Note: the PDK is modified. The flow below ran on IHP SG13G2 with a modified .lib file, in which the cells' delays, pin capacitances and power were randomly rescaled. The results are therefore not those of the original IHP SG13G2. The other PDK files (.lef, .gds, wire RC) are unchanged.

[config.mk]
export PLATFORM = ihp-sg13g2
export DESIGN_NAME = reg_file
export DESIGN_NICKNAME = d
export VERILOG_FILES = /design/src/rtl/reg_pkg.sv /design/src/rtl/reg_file.sv
export SDC_FILE = /design/constraint.sdc
export NUM_CORES = 2
export LEC_CHECK = 0
export ABC_AREA = 1
export BUFFER_PORTS_ARGS = -buffer_cell sg13g2_buf_4
export CORE_UTILIZATION = 45
export DETAILED_ROUTE_END_ITERATION = 16
export HOLD_SLACK_MARGIN = 0.08
export LIB_FILES = /design/modified/sg13g2_stdcell_typ_1p20V_25C.lib
export SYNTH_ARGS = -nofsm -noshare
export SYNTH_HDL_FRONTEND = slang
export SYNTH_SLANG_ARGS = --single-unit
export TNS_END_PERCENT = 1
[constraint.sdc]
create_clock -name clk -period 1.7 [get_ports clk]
set_input_delay 0.34 -clock clk [delete_from_list [all_inputs] [get_ports clk]]
set_output_delay 0.34 -clock clk [all_outputs]
set_load 0.01 [all_outputs]
[src/rtl/reg_pkg.sv]
`default_nettype none
// +--------------------------------------------------------------------------+
// | Module   : reg_pkg                                                       |
// | Brief    : Shared sizing and named register indices for the reg_file.    |
// | Revision : 1.0 - initial release                                         |
// +--------------------------------------------------------------------------+
package reg_pkg;

  localparam int DATA_W   = 32;
  localparam int ADDR_W   = 5;
  localparam int NUM_REGS = 2 ** ADDR_W;

  localparam int REG_ZERO = 0;
  localparam int REG_SP   = 29;
  localparam int REG_RA   = 31;

endpackage : reg_pkg
`default_nettype wire

[src/rtl/reg_file.sv]
`default_nettype none
// +--------------------------------------------------------------------------+
// | Module   : reg_file                                                      |
// | Brief    : 2R1W register file, r0 hard-wired to zero, debug read port,   |
// |            committed-write counter. Define REG_FILE_BYPASS_EN for        |
// |            write-before-read forwarding on the rs/rt ports.              |
// | Revision : 1.0 - initial release                                         |
// +--------------------------------------------------------------------------+
module reg_file
  import reg_pkg::*;
#(
  parameter int DATA_W = reg_pkg::DATA_W,
  parameter int ADDR_W = reg_pkg::ADDR_W
) (
  input  logic              clk,
  input  logic              rst_n,
  input  logic [ADDR_W-1:0] rs_addr,
  input  logic [ADDR_W-1:0] rt_addr,
  output logic [DATA_W-1:0] rs_data,
  output logic [DATA_W-1:0] rt_data,
  input  logic              wr_en,
  input  logic [ADDR_W-1:0] wr_addr,
  input  logic [DATA_W-1:0] wr_data,
  input  logic [ADDR_W-1:0] dbg_addr,
  output logic [DATA_W-1:0] dbg_data,
  output logic [15:0]       wr_count
);

  localparam int c_num_regs = 2 ** ADDR_W;

  logic [DATA_W-1:0] r_regs [c_num_regs];
  logic [15:0]       r_wr_count;
  logic              w_commit;

  assign w_commit = wr_en && (wr_addr != ADDR_W'(REG_ZERO));

  always_ff @(posedge clk or negedge rst_n) begin
    if (!rst_n) begin
      for (int i = 0; i < c_num_regs; i++) begin
        r_regs[i] <= '0;
      end
      r_wr_count <= '0;
    end else if (w_commit) begin
      r_regs[wr_addr] <= wr_data;
      r_wr_count      <= r_wr_count + 16'd1;
    end
  end

  // r0 is masked on the read side, so its storage never needs to be written.
  function automatic logic [DATA_W-1:0] f_read(input logic [ADDR_W-1:0] addr);
    return (addr == ADDR_W'(REG_ZERO)) ? '0 : r_regs[addr];
  endfunction

`ifdef REG_FILE_BYPASS_EN
  logic w_fwd;

  // Forwarding is held off during reset so the ports still read zero.
  always_comb begin
    w_fwd   = rst_n && w_commit;
    rs_data = (w_fwd && (rs_addr == wr_addr)) ? wr_data : f_read(rs_addr);
    rt_data = (w_fwd && (rt_addr == wr_addr)) ? wr_data : f_read(rt_addr);
  end
`else
  always_comb begin
    rs_data = f_read(rs_addr);
    rt_data = f_read(rt_addr);
  end
`endif

  always_comb begin
    dbg_data = f_read(dbg_addr);
  end

  assign wr_count = r_wr_count;

`ifndef SYNTHESIS
  a_wr_addr_known : assert property (@(posedge clk) disable iff (!rst_n)
    wr_en |-> !$isunknown(wr_addr));
`endif

endmodule : reg_file
`default_nettype wire

[ihp-sg13g2_excerpts/config.mk]
# Excerpt of ihp-sg13g2/config.mk
# The design's config.mk overrides what is set with ?=.
export DONT_USE_CELLS += \
sg13g2_lgcp_1 \
sg13g2_sighold \
sg13g2_slgcp_1 \
sg13g2_dfrbp_2
export IO_PLACER_V ?= Metal2
export IO_PLACER_H ?= Metal3
export MIN_ROUTING_LAYER    ?= Metal2
export MAX_ROUTING_LAYER    ?= Metal5
[ihp-sg13g2_excerpts/tech.lef]
# Excerpt of ihp-sg13g2/lef/sg13g2_tech.lef
LAYER Metal1
  TYPE ROUTING ;
  DIRECTION HORIZONTAL ;
  PITCH 0.42 ;
  WIDTH 0.16 ;
END Metal1
LAYER Metal2
  TYPE ROUTING ;
  DIRECTION VERTICAL ;
  PITCH 0.48 ;
  WIDTH 0.20 ;
END Metal2
LAYER Metal3
  TYPE ROUTING ;
  DIRECTION HORIZONTAL ;
  PITCH 0.42 ;
  WIDTH 0.20 ;
END Metal3
LAYER Metal4
  TYPE ROUTING ;
  DIRECTION VERTICAL ;
  PITCH 0.48 ;
  WIDTH 0.20 ;
END Metal4
LAYER Metal5
  TYPE ROUTING ;
  DIRECTION HORIZONTAL ;
  PITCH 0.42 ;
  WIDTH 0.20 ;
END Metal5
# Excerpt of ihp-sg13g2/lef/sg13g2_stdcell.lef
SITE CoreSite
  CLASS CORE ;
  SIZE 0.48 BY 3.78 ;
END CoreSite
[ihp-sg13g2_excerpts/setRC.tcl]
# Excerpt of ihp-sg13g2/setRC.tcl
# kohm/um and pF/um, for estimates until the routed wires are extracted.
set_layer_rc -layer Metal2 -resistance 2.53519E-03 -capacitance 1.69121E-04
set_layer_rc -layer Metal3 -resistance 1.54329E-03 -capacitance 1.82832E-04
set_layer_rc -layer Metal4 -resistance 6.31424E-04 -capacitance 1.66454E-04
set_layer_rc -layer Metal5 -resistance 6.84051E-04 -capacitance 8.57431E-05
set_wire_rc -signal -resistance 2.07259E-03 -capacitance 1.73072E-04
set_wire_rc -clock -resistance 2.48603E-03 -capacitance 1.44812E-04
[ihp-sg13g2_excerpts/modified/cells.lib]
/* modified .lib: these are not the original PDK's values */
/* Excerpt of the modified library that the flow read. Cells: for some kinds of gate, the type with
   the most total area after synthesis. Some cells of the worst setup path after synthesis are
   included. Delay tables are given for some arcs of that path, cut to the rows and columns near its
   slews and loads. Where several tables fit an arc's edges, the slowest sets its delay; tables that
   set no delay on this path are left out. Further tables are examples, with their first few index
   points only. Other cells, attributes and tables are omitted. */
/* /design/modified/sg13g2_stdcell_typ_1p20V_25C.lib (modified) */
library (sg13g2_stdcell_typ_1p20V_25C) {
  delay_model : table_lookup;
  capacitive_load_unit (1,pf);
  leakage_power_unit : "1pW";
  time_unit : "1ns";
  voltage_unit : "1V";
  nom_voltage : 1.2;
  power_lut_template (POWER_7x7ds1) {
    variable_1 : input_transition_time;
    variable_2 : total_output_net_capacitance;
  }
  lu_table_template (TIMING_DELAY_7x7ds1) {
    variable_1 : input_net_transition;
    variable_2 : total_output_net_capacitance;
  }
  power_lut_template (passive_POWER_7x1ds1) {
    variable_1 : input_transition_time;
  }
  cell (sg13g2_a21oi_1) {
    area : 9.072;
    cell_leakage_power : 310.233;
    pin (Y) {
      direction : "output";
      function : "!((A1*A2)+B1)";
      timing () {
        related_pin : "B1";
        timing_sense : negative_unate;
        timing_type : combinational;
        when : "(A1 * !A2)";
        cell_fall (TIMING_DELAY_7x7ds1) {
          index_1 ("0.0186, 0.0966");
          index_2 ("0.001, 0.0234");
          values ( \
            "0.032056, 0.107068", \
            "0.0634298, 0.173553" \
          );
        }
      }
    }
    pin (A1) {
      direction : "input";
      capacitance : 0.00304406;
    }
    pin (A2) {
      direction : "input";
      capacitance : 0.00307998;
    }
    pin (B1) {
      direction : "input";
      capacitance : 0.00290707;
    }
  }
  cell (sg13g2_and3_1) {
    area : 12.7008;
    cell_leakage_power : 228.793;
    pin (X) {
      direction : "output";
      function : "(A*B*C)";
      timing () {
        related_pin : "A";
        timing_sense : positive_unate;
        timing_type : combinational;
        cell_rise (TIMING_DELAY_7x7ds1) {
          index_1 ("0.0186, 0.0966");
          index_2 ("0.001, 0.0234");
          values ( \
            "0.0979914, 0.180404", \
            "0.132653, 0.215622" \
          );
        }
      }
    }
    pin (A) {
      direction : "input";
      capacitance : 0.00228215;
    }
    pin (B) {
      direction : "input";
      capacitance : 0.00226297;
    }
    pin (C) {
      direction : "input";
      capacitance : 0.00227023;
    }
  }
  cell (sg13g2_buf_2) {
    area : 9.072;
    cell_leakage_power : 228.747;
    pin (X) {
      direction : "output";
      function : "A";
    }
    pin (A) {
      direction : "input";
      capacitance : 0.00261926;
    }
  }
  cell (sg13g2_buf_8) {
    area : 23.5872;
    pin (X) {
      direction : "output";
      function : "A";
      timing () {
        related_pin : "A";
        timing_sense : positive_unate;
        timing_type : combinational;
        cell_fall (TIMING_DELAY_7x7ds1) {
          index_1 ("0.0186, 0.0966, 0.174");
          index_2 ("0.001, 0.1872");
          values ( \
            "0.0668232, 0.136299", \
            "0.10621, 0.176968", \
            "0.132433, 0.205485" \
          );
        }
      }
    }
    pin (A) {
      direction : "input";
      capacitance : 0.00856578;
    }
  }
  cell (sg13g2_dfrbpq_1) {
    area : 48.9888;
    cell_leakage_power : 765.774;
    pin (Q) {
      direction : "output";
      function : "IQ";
      timing () {
        related_pin : "CLK";
        timing_sense : non_unate;
        timing_type : rising_edge;
        cell_rise (TIMING_DELAY_7x7ds1) {
          index_1 ("0.0186, 0.0966");
          index_2 ("0.001, 0.0234");
          values ( \
            "0.142244, 0.201616", \
            "0.176434, 0.236329" \
          );
        }
      }
    }
    pin (CLK) {
      direction : "input";
      capacitance : 0.00312974;
      internal_power () {
        rise_power (passive_POWER_7x1ds1) {
          index_1 ("0.0186, 0.0966, 0.174");
          values ( \
            "0.00872697, 0.0084218, 0.00844265" \
          );
        }
      }
    }
    pin (D) {
      direction : "input";
      capacitance : 0.00160417;
    }
    pin (RESET_B) {
      direction : "input";
      capacitance : 0.00574793;
    }
    ff (IQ,IQN) {
      clear : "RESET_B'";
      clocked_on : "CLK";
      next_state : "D";
    }
  }
  cell (sg13g2_inv_1) {
    area : 5.4432;
    cell_leakage_power : 106.475;
    pin (Y) {
      direction : "output";
      function : "!(A)";
    }
    pin (A) {
      direction : "input";
      capacitance : 0.0028101;
    }
  }
  cell (sg13g2_inv_2) {
    area : 7.2576;
    pin (Y) {
      direction : "output";
      function : "!(A)";
      timing () {
        related_pin : "A";
        timing_sense : negative_unate;
        timing_type : combinational;
        cell_fall (TIMING_DELAY_7x7ds1) {
          index_1 ("0.0186, 0.0966, 0.174");
          index_2 ("0.001, 0.0468");
          values ( \
            "0.0164377, 0.0680836", \
            "0.0325072, 0.111387", \
            "0.0408141, 0.14363" \
          );
        }
      }
    }
    pin (A) {
      direction : "input";
      capacitance : 0.00556138;
    }
  }
  cell (sg13g2_mux2_1) {
    area : 18.144;
    cell_leakage_power : 495.141;
    pin (X) {
      direction : "output";
      function : "(!S*A0)+(S*A1)";
      timing () {
        related_pin : "A0";
        timing_sense : positive_unate;
        timing_type : combinational;
        cell_rise (TIMING_DELAY_7x7ds1) {
          index_1 ("0.0186, 0.0966");
          index_2 ("0.001, 0.0234");
          values ( \
            "0.0902045, 0.170837", \
            "0.130753, 0.211765" \
          );
        }
      }
    }
    pin (A0) {
      direction : "input";
      capacitance : 0.00322544;
    }
    pin (A1) {
      direction : "input";
      capacitance : 0.00334615;
    }
    pin (S) {
      direction : "input";
      capacitance : 0.00585836;
    }
  }
  cell (sg13g2_nand2_1) {
    area : 7.2576;
    cell_leakage_power : 118.619;
    pin (Y) {
      direction : "output";
      function : "!(A*B)";
      timing () {
        related_pin : "A";
        timing_sense : negative_unate;
        timing_type : combinational;
        cell_rise (TIMING_DELAY_7x7ds1) {
          index_1 ("0.0186, 0.0966, 0.174");
          index_2 ("0.001, 0.0234, 0.039");
          values ( \
            "0.0224908, 0.0859917, 0.128795", \
            "0.0432685, 0.128218, 0.172548", \
            "0.0536375, 0.161675, 0.2113" \
          );
        }
      }
      internal_power () {
        related_pin : "B";
        rise_power (POWER_7x7ds1) {
          index_1 ("0.0186, 0.0966");
          index_2 ("0.001, 0.0234");
          values ( \
            "0.00210997, 0.00226955", \
            "0.00194495, 0.00212231" \
          );
        }
      }
    }
    pin (A) {
      direction : "input";
      capacitance : 0.00268391;
    }
    pin (B) {
      direction : "input";
      capacitance : 0.00276965;
    }
  }
  cell (sg13g2_nor2_1) {
    area : 7.2576;
    cell_leakage_power : 149.262;
    pin (Y) {
      direction : "output";
      function : "!(A+B)";
    }
    pin (A) {
      direction : "input";
      capacitance : 0.00237173;
    }
    pin (B) {
      direction : "input";
      capacitance : 0.00227687;
    }
  }
  cell (sg13g2_nor3_1) {
    area : 9.072;
    pin (Y) {
      direction : "output";
      function : "!(A+B+C)";
      timing () {
        related_pin : "B";
        timing_sense : negative_unate;
        timing_type : combinational;
        cell_rise (TIMING_DELAY_7x7ds1) {
          index_1 ("0.0186, 0.0966");
          index_2 ("0.001, 0.0234");
          values ( \
            "0.0577763, 0.218834", \
            "0.0781511, 0.242104" \
          );
        }
      }
    }
    pin (A) {
      direction : "input";
      capacitance : 0.00234856;
    }
    pin (B) {
      direction : "input";
      capacitance : 0.00235736;
    }
    pin (C) {
      direction : "input";
      capacitance : 0.00226103;
    }
  }
  cell (sg13g2_o21ai_1) {
    area : 9.072;
    cell_leakage_power : 164.632;
    pin (Y) {
      direction : "output";
      function : "!((A1+A2)*B1)";
      timing () {
        related_pin : "A2";
        timing_sense : negative_unate;
        timing_type : combinational;
        cell_rise (TIMING_DELAY_7x7ds1) {
          index_1 ("0.0186, 0.0966");
          index_2 ("0.001, 0.0234");
          values ( \
            "0.0485416, 0.179582", \
            "0.0729548, 0.209153" \
          );
        }
      }
      internal_power () {
        related_pin : "B1";
        rise_power (POWER_7x7ds1) {
          index_1 ("0.0186, 0.0966");
          index_2 ("0.001, 0.0234, 0.039");
          values ( \
            "0.00148448, 0.00193465, 0.00192797", \
            "0.00135005, 0.00172776, 0.00176192" \
          );
        }
      }
    }
    pin (A1) {
      direction : "input";
      capacitance : 0.00367499;
    }
    pin (A2) {
      direction : "input";
      capacitance : 0.00364125;
    }
    pin (B1) {
      direction : "input";
      capacitance : 0.0034985;
    }
  }
  cell (sg13g2_xnor2_1) {
    area : 14.5152;
    cell_leakage_power : 430.435;
    pin (Y) {
      direction : "output";
      function : "!(A^B)";
      timing () {
        related_pin : "A";
        timing_sense : non_unate;
        timing_type : combinational;
        cell_rise (TIMING_DELAY_7x7ds1) {
          index_1 ("0.0186, 0.0966");
          index_2 ("0.001, 0.0234");
          values ( \
            "0.0473246, 0.162181", \
            "0.0712859, 0.190167" \
          );
        }
      }
    }
    pin (A) {
      direction : "input";
      capacitance : 0.00522826;
    }
    pin (B) {
      direction : "input";
      capacitance : 0.00473213;
    }
  }
}
The following results are with the modified .lib, not the original.
Use of the excerpt's cells after synthesis
{ "synth_cells_by_type": {"columns": ["cell", "n", "total_area_um2"], "rows": [
  ["dfrbpq_1", 1008, 49380.7],
  ["o21ai_1", 1686, 15295.4],
  ["nand2_1", 1197, 8687.3],
  ["a21oi_1", 957, 8681.9],
  ["nor2_1", 1093, 7932.6],
  ["nor3_1", 669, 6069.2],
  ["buf_2", 486, 4409.0],
  ["inv_1", 629, 3423.8],
  ["buf_8", 33, 778.4],
  ["and3_1", 49, 622.3],
  ["xnor2_1", 10, 145.2],
  ["inv_2", 4, 29.0],
  ["mux2_1", 1, 18.1],
  ["other types (17)", 1219, 13475.1],
  ["all cells", 9041, 118948.0]
]} }

Cell delays on the worst setup path before layout
No wires, ideal clock.
{ "synth_launch": {"path_kind": "input to output", "port_arrival_ns": 0.3400} }
{ "synth_arcs": {"columns": ["cell", "pins", "edges", "in_slew_ns", "output_load_pF", "arc_delay_ns", "t_out_ns"], "rows": [
  ["buf_4", "A -> X", "rise -> rise", 0.0000, 0.0194, 0.0804, 0.4204],
  ["inv_2", "A -> Y", "rise -> fall", 0.0380, 0.0084, 0.0299, 0.4503],
  ["buf_8", "A -> X", "fall -> fall", 0.0212, 0.0284, 0.0784, 0.5287],
  ["nor2_2", "B -> Y", "fall -> rise", 0.0278, 0.0039, 0.0344, 0.5631],
  ["buf_4", "A -> X", "rise -> rise", 0.0290, 0.0262, 0.1029, 0.6660],
  ["inv_2", "A -> Y", "rise -> fall", 0.0460, 0.0084, 0.0320, 0.6980],
  ["buf_8", "A -> X", "fall -> fall", 0.0226, 0.0280, 0.0789, 0.7769],
  ["buf_8", "A -> X", "fall -> fall", 0.0277, 0.0362, 0.0846, 0.8615],
  ["buf_8", "A -> X", "fall -> fall", 0.0311, 0.0332, 0.0852, 0.9466],
  ["o21ai_1", "A2 -> Y", "fall -> rise", 0.0300, 0.0030, 0.0638, 1.0104],
  ["a21oi_1", "B1 -> Y", "rise -> fall", 0.0567, 0.0024, 0.0530, 1.0634],
  ["nor3_1", "B -> Y", "fall -> rise", 0.0653, 0.0024, 0.0798, 1.1432],
  ["nor2_1", "A -> Y", "rise -> fall", 0.0658, 0.0024, 0.0365, 1.1796],
  ["nor2_1", "A -> Y", "fall -> rise", 0.0226, 0.0100, 0.0777, 1.2574]
]} }
{ "synth_capture": {"arrival_ns": 1.2574, "t_required_ns": 1.3600, "slack_ns": 0.1026} }

The following results are with the modified .lib, not the original.
==> results.sh <==
export IMPL_path_cells="buf_16 > buf_8 > nor2_2 > inv_4 > buf_16 > buf_16 > buf_16 > buf_8 > buf_1 > o21ai_1 > nor3_1 > nor3_1 > nor3_1 > nor2_2 > buf_8"
export IMPL_syn_area_per_cell_um2=13.2
export IMPL_clkLatencyLatePin_ns=0.45
export IMPL_clock_root_buffer="buf_16"
export IMPL_ys_types=30
export IMPL_critPathMaxFanout=8
export IMPL_tightest_slew_ns=0.409
export IMPL_grt_antenna_before_repair=5
export IMPL_grt_max_degree=17
export IMPL_htreeDepth=5
export IMPL_start_util_pct=45.4
export IMPL_drv_fanout=1
export IMPL_metal2Wirelength_um=177000
export IMPL_track_usage_pct=17.9
export IMPL_cp_arrival_ns=1.61
export IMPL_slowest_stage="nor2_2"
export IMPL_rows=135
export IMPL_clock_skew_ns=0.00169
export IMPL_wl_per_cell_um=41.8
export IMPL_drtIter0Drc=8412
export IMPL_worst_slack_ns=-0.246
export IMPL_die_width_um=549
export IMPL_dr_wl_metal4_um=53800
export IMPL_clock_sinks=1008
export IMPL_core_um2=262000
export IMPL_detailedRoute_firstPassIterationCount=6
export IMPL_pin_count=167
export IMPL_power_leakage_nw=12500
export IMPL_die_h_um=549
export IMPL_worstHoldStart="wr_data[16]"
export IMPL_rsz0062_at_grt="yes"
export IMPL_die_area_um2=302000
export IMPL_grt_pass1_vias=70500
export IMPL_area_growth_pct=25.3
export IMPL_min_period_over_period_pct=114
export IMPL_final_common_cell="o21ai_1"
export IMPL_period_minus_slack_ns=1.95
export IMPL_combPwrFrac_pct=20.5
export IMPL_p_seq_share_pct=47.4
export IMPL_dp_slack_ns=-0.817
export IMPL_cts_made_buffers=175
export IMPL_p_int_w=0.0507
export IMPL_max_stage_delay_ns=0.13
export IMPL_power_switching_w=0.0201
export IMPL_total_power_w=0.0708
export IMPL_regArea_um2=49400
export IMPL_dp_hpwl_um=334000
export IMPL_min_to="r_regs[336]"
export IMPL_cap_violations=0
export IMPL_hold_violations=0
export IMPL_r2r_cells=8
export IMPL_syn_area_um2=119000
export IMPL_path_clk_slew_ns=0.03
export IMPL_antenna_left=0
export IMPL_vias_per_cell=7.45
export IMPL_multi_input_area_um2=57300
export IMPL_outcome="finished with violations"
export IMPL_grt_overflow=0
export IMPL_syn_nets=9096
export IMPL_setup_viol=96
export IMPL_metal3_length_um=197000
export IMPL_yosysSeqAreaShare_pct=41.5
export IMPL_cp_required_ns=1.36
export IMPL_drc=0
export IMPL_totalWireLength_um=433000
export IMPL_worstSetupPathType="input port to output pin"
export IMPL_pwr_share_clk_pct=32.1
export IMPL_finalNetCount=10400
export IMPL_violations="max-fanout violations, negative setup slack"
export IMPL_whs_path_depth=3
export IMPL_nWellTaps=0
export IMPL_globalplace_congestion=0.585
export IMPL_final_setup_tns_ns=-15.14
export IMPL_p_per_area_nw_per_um2=475
export IMPL_vias=77000
export IMPL_crit_family="buffers and inverters"
export IMPL_drive_gt1_share_pct=17.4
export IMPL_grt_pass1_wl_um=608000
export IMPL_cts_root_to_sink_buffers=4
export IMPL_port_buffer_count=166
export IMPL_synth_flop_cell="dfrbpq_1"
export IMPL_final_cell_mix="o21ai_1 (1,686), nand2_1 (1,195), dfrbpq_1 (1,006)"
export IMPL_syn_instance_count=9041
export IMPL_ys_ff_latch=1008
export IMPL_slew_headroom_pct=83.7
export IMPL_worst_hold_path_type="input port to flip-flop"
export IMPL_drv_slew=0
export IMPL_r2r_start="wr_count[0]"
export IMPL_r2r_end="wr_count[13]"
export IMPL_stdcell_count=10300
export IMPL_vdd_ir_drop_worst_mv=22.7
export IMPL_netSwitchingFraction_pct=28.3
export IMPL_start_kind="input port"
export IMPL_cts_tree="done"
export IMPL_crit_buf_inv=9
export IMPL_path_common_cell="buf_16"
export IMPL_synth_yosys_warnings=1
export IMPL_r2r_slack_ns=0.43
export IMPL_fillers=14100
export IMPL_fmax_ghz=0.514
export IMPL_placed_cells=10100
export IMPL_endpoint_kind="output pin"
[flip-flops by register name, indices dropped and copies added, names as in the netlist]
signal / count
r_regs: 992
wr_count: 16
[worst min-delay path: cells and delay by family]
kind / cells / cell delay, ns
AOI/OAI and AO/OA: 1 / 0.12
buffers and inverters: 2 / 0.16
[kinds of logic (layout without fill, tap and decap cells)]
| logic type | Yosys count | after routing | synth area share, % |
|---|---|---|---|
| muxes | 1 | 1 | 0.0153 |
| AOI/OAI and AO/OA | 3026 | 3026 | 24.6 |
| DFF | 1008 | 1008 | 41.5 |
| buffers and inverters | 1639 | 2935 | 11.3 |
| other | 0 | 4 | 0 |
| and+or+nand+nor | 3356 | 3356 | 22.4 |
| xor gates and xnor gates | 11 | 11 | 0.134 |
[how the worst max path moves through the flow]
stage,depth (start not counted),from,slack [ns],end
finish,15,rs_addr[2],-0.25,rs_data[11]
global route,10,r_regs[401],-0.33,rs_data[17]
CTS,15,rs_addr[2],-0.26,rs_data[8]
detailed placement,16,rs_addr[2],-0.82,rs_data[11]
global placement,14,rs_addr[2],-0.55,rs_data[13]
floorplan,14,rt_addr[2],0.10,rt_data[20]
[synthesized netlist by cell type, types with 33 or more instances]
cell	number	area, um^2
a21oi_1	957	8680
a221oi_1	316	4590
a22oi_1	60	651
and3_1	49	622
buf_1	318	2310
buf_2	486	4410
buf_4	169	2450
buf_8	33	778
dfrbpq_1	1008	49400
inv_1	629	3420
nand2_1	1197	8690
nand2b_1	76	689
nand3_1	90	816
nand4_1	38	414
nor2_1	1093	7930
nor2b_1	85	771
nor3_1	669	6070
nor4_1	39	425
o21ai_1	1686	15300
[area by class of cell]
class / instances / share of cell area (%)
antenna: 4 / 0.0146
clock buffer: 177 / 5.39
inverter: 633 / 2.36
multi-input combinational: 6394 / 38.4
sequential: 1008 / 33.1
timing repair buffer: 2125 / 20.7
[power groups by stage]
stage / combinational, W / clock (W) / sequential [W]
2_1_floorplan: 0.00815 / 0 / 0.0322
3_3_place_gp: 0.0130 / 0 / 0.0334
3_5_place_dp: 0.0134 / 0 / 0.0335
4_1_cts: 0.0139 / 0.0225 / 0.0333
5_1_grt: 0.0157 / 0.0234 / 0.0338
6_report: 0.0145 / 0.0227 / 0.0335
[per-layer routing]
layer   track usage [%]  share of wire (%)  vias to the layer above
Metal1                -                  -                    34100
Metal2             39.6                 41                    36100
Metal3             29.7                 46                     6344
Metal4             3.04                 12                      412
Metal5            0.246                1.0                        -
[per-stage QoR]
step	instance area (um^2)	hold slack, ns	util (%)
after floorplan	119000	0.262	-
after global placement	137000	0.253	52.2
after detailed placement	137000	0.273	52.2
after CTS	148000	0.0914	56.5
after global routing	149000	0.0873	56.9
final	149000	0.207	56.9
[repair_timing]
item	4_1_cts	5_1_grt
setup buffers	18	3
gates resized for setup	430	135
setup endpoints to repair	96	96
hold buffers	27	0
pin swaps	61	54
endpoints found under the hold margin	100	0
(Power assumes the default switching activity.)
